==> src/rtl/dma_frame_sequencer.sv <==
// dma_frame_sequencer: per-frame buffer selection and Avalon-MM reprogramming of the stream DMA
module dma_frame_sequencer #(
  parameter int ADDR_WIDTH  = 24,
  parameter int NUM_BUFFERS = 3,
  parameter int IDX_W       = 2
) (
  input  logic                            clk,
  input  logic                            rst_n,
  input  logic                            cfg_enable,
  input  logic [NUM_BUFFERS*ADDR_WIDTH-1:0] cfg_buf_addr,
  input  logic [29:0]                     cfg_words,
  input  logic                            frame_start,
  input  logic                            wr_frame_done,
  input  logic [IDX_W-1:0]                wr_frame_idx,
  output logic [IDX_W-1:0]                wr_buf_idx,
  output logic [IDX_W-1:0]                rd_buf_idx,
  output logic                            busy,
  output logic                            frame_repeat,
  output logic                            frame_skip,
  output logic                            start_drop,
  output logic [4:0]                      dma_address,
  output logic                            dma_write,
  output logic [31:0]                     dma_writedata,
  output logic [3:0]                      dma_byteenable,
  input  logic                            dma_waitrequest
);
  typedef enum logic [2:0] {IDLE, DIS, ADDR, WORDS, EN, OFF} state_t;
  state_t state, state_nxt;
  logic pending, ready_valid, armed, start, consume, done;
  logic [IDX_W-1:0] ready_idx, wr_nxt;
  logic [4:0] addr_nxt;
  logic [31:0] data_nxt;
  assign dma_byteenable = 4'hF;
  assign start = state == IDLE && cfg_enable && (frame_start || pending);
  assign consume = start && ready_valid;
  assign done = dma_write && !dma_waitrequest;
  always_comb begin
    state_nxt = state;
    case (state)
      IDLE:    state_nxt = start ? DIS : (!cfg_enable && armed) ? OFF : IDLE;
      DIS:     state_nxt = done ? ADDR : DIS;
      ADDR:    state_nxt = done ? WORDS : ADDR;
      WORDS:   state_nxt = done ? EN : WORDS;
      EN:      state_nxt = done ? IDLE : EN;
      OFF:     state_nxt = done ? IDLE : OFF;
      default: state_nxt = IDLE;
    endcase
  end
  // bus outputs are registered from the state being entered, so a stalled write re-registers identical values
  always_comb begin
    addr_nxt = state_nxt == ADDR ? 5'h00 : state_nxt == WORDS ? 5'h04 : 5'h08;
    data_nxt = state_nxt == ADDR  ? 32'(cfg_buf_addr[int'(rd_buf_idx)*ADDR_WIDTH +: ADDR_WIDTH]) :
               state_nxt == WORDS ? {2'b0, cfg_words} :
               state_nxt == EN    ? 32'd1 : 32'd0;
  end
  always_comb begin
    wr_nxt = '0;
    for (int i = NUM_BUFFERS - 1; i >= 0; i--)
      if (IDX_W'(i) != rd_buf_idx && !(NUM_BUFFERS >= 3 && ready_valid && IDX_W'(i) == ready_idx))
        wr_nxt = IDX_W'(i);
  end
  always_ff @(posedge clk or negedge rst_n) begin
    if (!rst_n) begin
      state         <= IDLE;
      dma_write     <= 1'b0;
      dma_address   <= '0;
      dma_writedata <= '0;
      busy          <= 1'b0;
      rd_buf_idx    <= '0;
      wr_buf_idx    <= IDX_W'(1);
      ready_idx     <= '0;
      ready_valid   <= 1'b0;
      pending       <= 1'b0;
      armed         <= 1'b0;
      frame_repeat  <= 1'b0;
      frame_skip    <= 1'b0;
      start_drop    <= 1'b0;
    end else begin
      state         <= state_nxt;
      dma_write     <= state_nxt != IDLE;
      busy          <= state_nxt != IDLE;
      dma_address   <= addr_nxt;
      dma_writedata <= data_nxt;
      wr_buf_idx    <= wr_nxt;
      frame_repeat  <= start && !ready_valid;
      frame_skip    <= wr_frame_done && ready_valid && !consume;
      start_drop    <= !start && frame_start && cfg_enable && state != IDLE && pending;
      if (consume) rd_buf_idx <= ready_idx;
      if (start) pending <= 1'b0;
      else if (frame_start && cfg_enable && state != IDLE) pending <= 1'b1;
      if (wr_frame_done) begin
        ready_idx   <= wr_frame_idx;
        ready_valid <= 1'b1;
      end else if (consume) ready_valid <= 1'b0;
      if (state == EN && done) armed <= 1'b1;
      else if (state_nxt == OFF) armed <= 1'b0;
    end
  end
endmodule

==> config.mk <==
export PLATFORM = ihp-sg13g2
export DESIGN_NAME = dma_frame_sequencer
export DESIGN_NICKNAME = d
export VERILOG_FILES = /design/src/rtl/dma_frame_sequencer.sv
export SDC_FILE = /design/constraint.sdc
export NUM_CORES = 1
export LEC_CHECK = 0
export BUFFER_PORTS_ARGS = -buffer_cell sg13g2_buf_2
export CORE_MARGIN = 20
export CORE_UTILIZATION = 49
export CTS_BUF_LIST = sg13g2_buf_4 sg13g2_buf_8 sg13g2_buf_16
export DETAILED_ROUTE_END_ITERATION = 6
export PLACE_DENSITY = 0.91
export SYNTH_ARGS = -nofsm -noshare
export SYNTH_HDL_FRONTEND = slang
export SYNTH_SLANG_ARGS = --single-unit
==> constraint.sdc <==
create_clock -name clk -period 1.4 [get_ports clk]
set_input_delay 0.14 -clock clk [delete_from_list [all_inputs] [get_ports clk]]
set_output_delay 0.14 -clock clk [all_outputs]
set_load 0.02 [all_outputs]
==> results.json, run 1 <==
{
  "total_power_mw": 5.27,
  "drive_above_1_share": 0.410,
  "clock_skew_ns": 0.00514,
  "grt_max_degree": 9,
  "ys_warn_count": 1,
  "crit_chain": "nor2b_2 > nand3b_1 > a21o_1 > buf_1 > o21ai_1",
  "p_clk_frac": 0.098,
  "post_dp_cell_area_mm2": 0.00571,
  "fin_ws_ns": 0.192,
  "cts.clk_slew.worst_paths_ns": 0.04,
  "design_area_mm2": 0.00584,
  "cts_tree": "done",
  "vias": 2264,
  "ant_nets": 0,
  "die_h_um": 135,
  "slowest_delay_ns": 0.23,
  "nWellTaps": 0,
  "p_sw_frac": 0.299,
  "portBuffers": 150,
  "power_density_mw_per_mm2": 902,
  "drv_fanout": 0,
  "rsz0062_at_grt": "false",
  "cts_resized": 0,
  "final_cell_count_no_fill": 402,
  "dr.pass1.iters": 4,
  "ys_seq_elements": 48,
  "whs_ns": 0.0607,
  "timing.rr.end": "dma_writedata[11]",
  "crit_family": "compound AO/OA/AOI/OAI gates",
  "routed_wl_um": 11700,
  "place_congestion": 0.564,
  "cts_setup_buffers": 0,
  "place_hpwl_um": 10100,
  "io_pins": 160,
  "netlist_instances": 232,
  "syn_to_final_growth_pct": 31.2,
  "cts.sinks": 48,
  "tns_ns": 0,
  "reg2reg_depth": 5,
  "crit_required_ns": 1.49,
  "cp.depth": 5,
  "power_frac_seq": 0.513,
  "seq_area_mm2": 0.00235,
  "layout_min_cycle_time_ns": 1.21,
  "max_cap_viol_count": 0,
  "wl_metal4_um": 520,
  "wl_metal3_um": 4690,
  "metal2_length_um": 6460,
  "core_area_mm2": 0.00862,
  "synth_area_mm2": 0.00445,
  "yosys.area.top_type_share": 0.528,
  "cp_num_buf_inv": 1,
  "finalMaxSlewViolations": 0,
  "status": "finished, final reports clean",
  "die_area_mm2": 0.0183,
  "endpoint_kind": "flop",
  "yosysUniqueCellTypes": 35,
  "n_antenna_cell": 0,
  "cp.arrival_ns": 1.30,
  "grtUsageTotal": 0.0857,
  "pre_cts_ws_ns": 0.219,
  "final_util": 0.677,
  "antenna_found_initial": 0,
  "final_nets": 514,
  "crit_end": "dma_writedata[11]",
  "rows": 24,
  "hold_class": "in2reg",
  "die_x_um": 135,
  "crit_type": "reg2reg",
  "cts_buffers": 9,
  "power_leakage_nw": 211,
  "startpoint": "dma_write",
  "fin_crit_sh": 0.863,
  "synth-seq-area-share": 0.528,
  "clockRootBuffer": "buf_4",
  "comb_power_share": 0.389,
  "post-synth-top-area-cell": "dfrbpq_1",
  "cts_hold_buf": 0,
  "vias_per_cell": 5.63,
  "start_util": 0.516,
  "grt_overflow": 0,
  "final_hold_viol_count": 0,
  "cp_slowest_cell": "a21o_1",
  "ctsHtreeMaxLevel": 3,
  "relSlewSlack": 0.885,
  "reg2reg_slack_ns": 0.19,
  "dp.cells": 393,
  "worstMarginPinSlew_ns": 0.289,
  "clock_latency_ns": 0.23,
  "ys.flop_type": "dfrbpq_1",
  "drt_iter0_markers": 195,
  "power.switching_mw": 1.57,
  "setup_viol": 0,
  "clock.fmax_mhz": 828,
  "cp-start-kind": "flop",
  "grt_pass1_wl_um": 16700,
  "topRoutingLayerUsed": "Metal4",
  "p_int_mw": 3.69,
  "r2r-start": "dma_write",
  "ir_drop_mv": 7.63,
  "crit_fanout": 8,
  "grt_pass1_vias": 2383,
  "worstHoldPathCells": 2,
  "clockBufferDepth": 2,
  "synth_area_leaders": "dfrbpq_1 (53%), mux2_1 (12%), a22oi_1 (6.1%), o21ai_1 (5.3%), nand2_1 (4.7%)",
  "syn_area_per_cell_um2": 19.2,
  "wl_per_cell_um": 29.0,
  "drc": 0,
  "multiInputGateArea_mm2": 0.00167,
  "fillers": 438
}
==> worst register-to-register path: stages (launching register included) <==
cell and delay (ns):
dfrbpq_1 0.21, nor2b_2 0.18, nand3b_1 0.14, a21o_1 0.23, buf_1 0.18, o21ai_1 0.13
==> logic make-up (layout without fill, tap and decap cells) <==
logic type,Yosys count,count (layout),share of synthesized area
AO/OA/AOI/OAI,57,57,0.129
XOR/XNOR,2,2,0.00652
buffers and inverters,33,196,0.0922
flip-flops,48,48,0.528
multiplexers,30,30,0.123
other,2,9,0.00326
AND/OR/NAND/NOR,60,60,0.118
==> how the worst min path moves through the flow <==
stage	start	endpoint	slack (ns)
floorplan	cfg_words[24]	dma_writedata[24]	0.23
global placement	pending	pending	0.28
detailed placement	cfg_words[24]	dma_writedata[24]	0.29
CTS	cfg_words[24]	dma_writedata[24]	0.04
global route	cfg_words[24]	dma_writedata[24]	0.04
finish	cfg_words[24]	dma_writedata[24]	0.06
==> Yosys cell counts (all sizes together) (2+ instances only) <==
cell    count
nor3        2
and2        6
dfrbpq     48
a22oi      25
nor2b       3
inv         8
nor2        6
nand2      29
o21ai      26
a21oi       3
or2         2
nand2b      3
and3        2
nand3       2
mux2       30
buf        25
a21o        2
xnor2       2
==> routing by layer <==
metal / track usage / vias up
Metal2: 0.232 / 1013
Metal3: 0.122 / 73
Metal4: 0.00288 / 0
Metal1: - / 1178
Metal5: 0 / -
==> registers in the layout, indices dropped and copies added, names as in the netlist, 2 cells and up <==
register	cells
wr_buf_idx	2
state	3
dma_writedata	30
ready_idx	2
rd_buf_idx	2
dma_address	2
==> layout by cell type (no fill, tap or decap) <==
cell / netlist / routed
buf_2: 2 / 151
dfrbpq_1: 48 / 48
mux2_1: 29 / 29
nand2_1: 29 / 29
buf_1: 14 / 28
o21ai_1: 26 / 26
a22oi_1: 25 / 25
buf_4: 1 / 9
inv_1: 8 / 8
and2_1: 6 / 6
nor2_1: 5 / 5
tielo: 1 / 5
tiehi: 1 / 4
nand2b_1: 3 / 3
a21oi_1: 3 / 3
xnor2_1: 2 / 2
and3_1: 2 / 2
nor2b_1: 2 / 2
nand3_1: 2 / 2
a21o_1: 2 / 2
nor2_2: 1 / 1
or2_1: 1 / 1
nor2b_2: 1 / 1
mux2_2: 1 / 1
or3_1: 1 / 1
nor3_2: 1 / 1
a221oi_1: 1 / 1
nand3b_1: 1 / 1
nand4_1: 1 / 1
or2_2: 1 / 1
and4_1: 1 / 1
nor3_1: 1 / 1
or4_1: 1 / 1
==> final cells by class <==
type | instances | area share
sequential | 48 | 0.403
multi-input combinational | 149 | 0.287
timing repair buffer | 179 | 0.269
clock buffer | 9 | 0.0224
tie | 9 | 0.0112
inverter | 8 | 0.00746
==> power groups by stage <==
stage / sequential (mW) / combinational [mW] / clock [mW]
2_1_floorplan: 2.93 / 1.31 / 0
3_3_place_gp: 2.71 / 2.00 / 0
3_5_place_dp: 2.73 / 2.06 / 0
4_1_cts: 2.70 / 2.06 / 0.530
5_1_grt: 2.73 / 2.22 / 0.575
6_report: 2.70 / 2.05 / 0.515
Power figures use the tool's default switching activity.
==> run 2: changes to the inputs <==
- CTS_BUF_LIST: sg13g2_buf_4 sg13g2_buf_8 sg13g2_buf_16 -> unset
- SETUP_SLACK_MARGIN: unset -> 0.2
==> results.json, run 2 (same netlist as run 1, synthesis figures left out) <==
{
  "status": "finished, final reports clean",
  "vias": 2298,
  "finalMaxSlewViolations": 0,
  "worstMarginPinSlew_ns": 0.276,
  "n_antenna_cell": 0,
  "crit_fanout": 8,
  "crit_chain": "buf_1 > buf_1 > mux2_1 > a22oi_1 > o21ai_1",
  "syn_to_final_growth_pct": 32.2,
  "io_pins": 160,
  "ir_drop_mv": 9.96,
  "cts.sinks": 48,
  "fin_crit_sh": 0.804,
  "dr.pass1.iters": 4,
  "grt_pass1_vias": 2388,
  "ctsHtreeMaxLevel": 3,
  "metal2_length_um": 6640,
  "antenna_found_initial": 0,
  "r2r-start": "rd_buf_idx[1]",
  "cp-start-kind": "flop",
  "cp.arrival_ns": 1.24,
  "rsz0062_at_grt": "true",
  "largest_register": "dma_writedata",
  "total_power_mw": 5.32,
  "relSlewSlack": 0.890,
  "dp.cells": 393,
  "clock_skew_ns": 0.00520,
  "final_hold_viol_count": 0,
  "start_util": 0.516,
  "wl_metal3_um": 4700,
  "grt_overflow": 0,
  "layout_min_cycle_time_ns": 1.13,
  "holdCritStartpoint": "cfg_words[24]",
  "place_congestion": 0.564,
  "worstHoldPathCells": 2,
  "cts_tree": "done",
  "wl_per_cell_um": 29.2,
  "power_leakage_nw": 209,
  "wl_metal4_um": 520,
  "grt_pass1_wl_um": 16700,
  "crit_required_ns": 1.51,
  "vias_per_cell": 5.66,
  "cp_num_buf_inv": 2,
  "cts.clk_slew.worst_paths_ns": 0.05,
  "drc": 0,
  "reg2reg_depth": 5,
  "drive_above_1_share": 0.426,
  "place_hpwl_um": 10100,
  "power_density_mw_per_mm2": 904,
  "final_nets": 518,
  "hold_class": "in2reg",
  "drv_fanout": 0,
  "routed_wl_um": 11900,
  "largest_reg_flops": 30,
  "clock.fmax_mhz": 888,
  "cts_buffers": 9,
  "die_area_mm2": 0.0183,
  "endpoint_kind": "flop",
  "max_cap_viol_count": 0,
  "reg_top3": "dma_writedata: 30 flops, state: 3 flops",
  "slowest_delay_ns": 0.27,
  "crit_type": "reg2reg",
  "timing.rr.end": "dma_writedata[7]",
  "core_area_mm2": 0.00862,
  "tns_ns": 0,
  "final_cell_count_no_fill": 406,
  "setup_viol": 0,
  "die_x_um": 135,
  "ant_nets": 0,
  "crit_family": "buffers and inverters",
  "crit_top_cell": "buf_1",
  "rows": 24,
  "grtUsageTotal": 0.0857,
  "grt_max_degree": 9,
  "hold_path_end": "dma_writedata[24]",
  "layout_common_cells": "buf_2 (158), dfrbpq_1 (48), mux2_1 (29), nand2_1 (29), o21ai_1 (26)",
  "clock_latency_ns": 0.23,
  "nWellTaps": 0,
  "drt_iter0_markers": 226,
  "portBuffers": 150,
  "reg2reg_slack_ns": 0.27,
  "clockBufferDepth": 2,
  "layout_commonest_cell": "buf_2",
  "clockRootBuffer": "buf_4",
  "cp_slowest_cell": "dfrbpq_1",
  "die_h_um": 135
}
## run 2: cell types whose count changed in the layout (fill, tap and decap cells not counted)
cell and delta:
a21o_2 +1, buf_2 +7, a21o_1 -1, buf_1 -3
## run 2: repair_timing
| action | 4_1_cts | 5_1_grt |
|---|---|---|
| setup buffers | 0 | 4 |
| gates cloned | 0 | 0 |
| resized for setup | 1 | 7 |
| hold buffers | 0 | 0 |
| setup endpoints to repair | 1 | 30 |
| pin swaps | 0 | 1 |
## run 2: how the worst max path moves through the flow
stage | start | to | slack [ns] | cells past startpoint
floorplan | dma_write | dma_writedata[0] | 0.38 | 6
global placement | dma_write | dma_writedata[2] | 0.32 | 5
detailed placement | dma_write | dma_writedata[11] | 0.22 | 5
CTS | dma_write | dma_writedata[11] | 0.21 | 6
global route | rd_buf_idx[1] | dma_writedata[7] | 0.19 | 5
finish | rd_buf_idx[1] | dma_writedata[7] | 0.27 | 5
## run 2: metal layers
layer,up-vias,share of wire,GRT usage
Metal1,1184,-,-
Metal2,1042,0.56,0.232
Metal3,72,0.40,0.122
Metal4,0,0.044,0.00288
Metal5,-,0,0
## run 2: power by group
group | switching (mW) | total, mW | internal [mW]
Combinational | 1.16 | 2.10 | 0.933
Clock | 0.280 | 0.516 | 0.236
Sequential | 0.145 | 2.70 | 2.56
## run 2: worst register-to-register path, delay by kind of cell (launching register included)
kind | cells | stage delay (ns)
mux | 1 | 0.19
flops | 1 | 0.27
buf+inv | 2 | 0.37
compound gates | 2 | 0.19
## run 2: area by class of cell
| cell class | instances | area [µm²] |
|---|---|---|
| clock buffer | 9 | 131 |
| fill | 435 | 2740 |
| inverter | 8 | 43.5 |
| multi-input combinational | 149 | 1680 |
| sequential | 48 | 2350 |
| tie | 9 | 65.3 |
| timing repair buffer | 183 | 1610 |
## run 2: metrics by stage
stage,setup WS [ns],utilization,area [µm²],hold slack [ns]
6_report,0.274,0.682,5880,0.0591
5_1_grt,0.189,0.682,5880,0.0366
4_1_cts,0.206,0.677,5840,0.0442
3_5_place_dp,0.219,0.662,5710,0.293
3_3_place_gp,0.317,0.662,5710,0.283
2_1_floorplan,0.382,-,4500,0.227
==> run 3: changes to the inputs <==
- CORE_UTILIZATION: 49 -> 46
- PLACE_DENSITY: 0.91 -> 0.87
- clock period: 1.4 -> 1.1 ns (I/O delays scaled with it)
==> results.json, run 3 (same netlist as run 1, synthesis figures left out) <==
{
  "status": "finished, final reports clean",
  "drc": 0,
  "die_x_um": 138,
  "drive_above_1_share": 0.509,
  "vias_per_cell": 5.52,
  "final_hold_viol_count": 0,
  "largest_register": "dma_writedata",
  "grtUsageTotal": 0.0862,
  "portBuffers": 150,
  "core_area_mm2": 0.00925,
  "fin_crit_sh": 0.958,
  "layout_commonest_cell": "buf_2",
  "pre_cts_ws_ns": -0.0485,
  "fin_ws_ns": 0.0460,
  "ir_drop_mv": 10.4,
  "grt_overflow": 0,
  "io_pins": 160,
  "setup_viol": 0,
  "cts.sinks": 48,
  "clockRootBuffer": "buf_4",
  "rows": 25,
  "cts_buffers": 9,
  "die_h_um": 138,
  "rsz0062_at_grt": "true",
  "ctsHtreeMaxLevel": 3,
  "worstHoldPathCells": 2,
  "routed_wl_um": 12500,
  "clock_skew_ns": 0.00607,
  "fillers": 445,
  "clock_latency_ns": 0.23,
  "die_area_mm2": 0.0191,
  "clockBufferDepth": 2,
  "relSlewSlack": 0.911,
  "crit_type": "reg2reg",
  "ant_nets": 0,
  "drt_iter0_markers": 238,
  "cts.clk_slew.worst_paths_ns": 0.05,
  "grt_max_degree": 9,
  "clock.fmax_mhz": 949,
  "drv_fanout": 0,
  "wl_per_cell_um": 29.2,
  "whs_ns": 0.0304,
  "cts_tree": "done",
  "power_density_mw_per_mm2": 1170,
  "vias": 2361,
  "cp-start-kind": "flop",
  "hold_class": "in2reg",
  "final_nets": 533,
  "grt_pass1_vias": 2382,
  "layout_common_cells": "buf_2 (158), dfrbpq_1 (46), buf_1 (33), mux2_1 (29)",
  "crit_required_ns": 1.21,
  "grt_pass1_wl_um": 17700,
  "start_util": 0.481,
  "layout_min_cycle_time_ns": 1.05,
  "syn_to_final_growth_pct": 42.8,
  "place_hpwl_um": 10500,
  "place_congestion": 0.598,
  "crit_fanout": 4,
  "worstMarginPinSlew_ns": 0.224,
  "nWellTaps": 0,
  "total_power_mw": 7.45,
  "cp.arrival_ns": 1.17,
  "largest_reg_flops": 30,
  "reg_top3": "dma_writedata: 30 flops, state: 3 flops",
  "endpoint_kind": "flop",
  "dr.pass1.iters": 4,
  "n_antenna_cell": 0,
  "antenna_found_initial": 0,
  "cts_hold_buf": 0,
  "finalMaxSlewViolations": 0,
  "max_cap_viol_count": 0,
  "reg2reg_depth": 7,
  "power_leakage_nw": 231
}
==> run 3: layout make-up <==
class	count	area (µm²)	area share
Clock buffer	16	181	0.0285
Multi-Input combinational cell	149	1770	0.279
Tie cell	9	65.3	0.0103
Inverter	8	45.4	0.00714
Sequential cell	48	2360	0.371
Timing Repair Buffer	198	1930	0.304
==> run 3: worst paths after layout <==
check	startpoint	endpoint	slack (ns)
worst min register to register	pending	pending	0.30
min in group asynchronous	rst_n	armed	0.13
worst min-delay path	cfg_words[28]	dma_writedata[28]	0.03
worst max register to register	dma_write	dma_writedata[0]	0.05
max in group asynchronous	rst_n	dma_writedata[22]	0.59
worst max-delay path	dma_write	dma_writedata[0]	0.05
==> run 3: repair_timing <==
| item | CTS | global route |
|---|---|---|
| pin swaps | 22 | 23 |
| gates resized for setup | 30 | 12 |
| setup buffers | 12 | 3 |
| setup endpoints to repair | 38 | 41 |
==> run 3: critical path, cell delays in order, from the launching register on <==
cell	delay, ns
dfrbpq_2	0.19
nor2b_2	0.10
buf_2	0.08
mux2_2	0.13
a221oi_1	0.20
buf_2	0.16
nand2_2	0.05
nand3_1	0.04
==> run 3: where the power goes <==
group | internal [mW] | total (mW) | switching (mW)
sequential | 3.26 | 3.43 | 0.167
clock | 0.372 | 0.746 | 0.374
combinational | 1.61 | 3.27 | 1.66
==> run 3: layer usage <==
metal	track usage	wire length [µm]	up-vias
Metal1	-	-	1220
Metal2	0.232	7110	1054
Metal3	0.118	4780	85
Metal4	0.0116	596	2
Metal5	0	4	-
==> run 3: per-stage QoR <==
stage / instance area (µm²) / cells / TNS, ns / util
global placement: 5890 / 397 / 0 / 0.636
finish: 6360 / 428 / 0 / 0.687
CTS: 6270 / 425 / 0 / 0.678
floorplan: 4560 / 239 / 0 / -
global route: 6360 / 428 / -0.0177 / 0.687
detailed placement: 5890 / 397 / -0.266 / 0.636
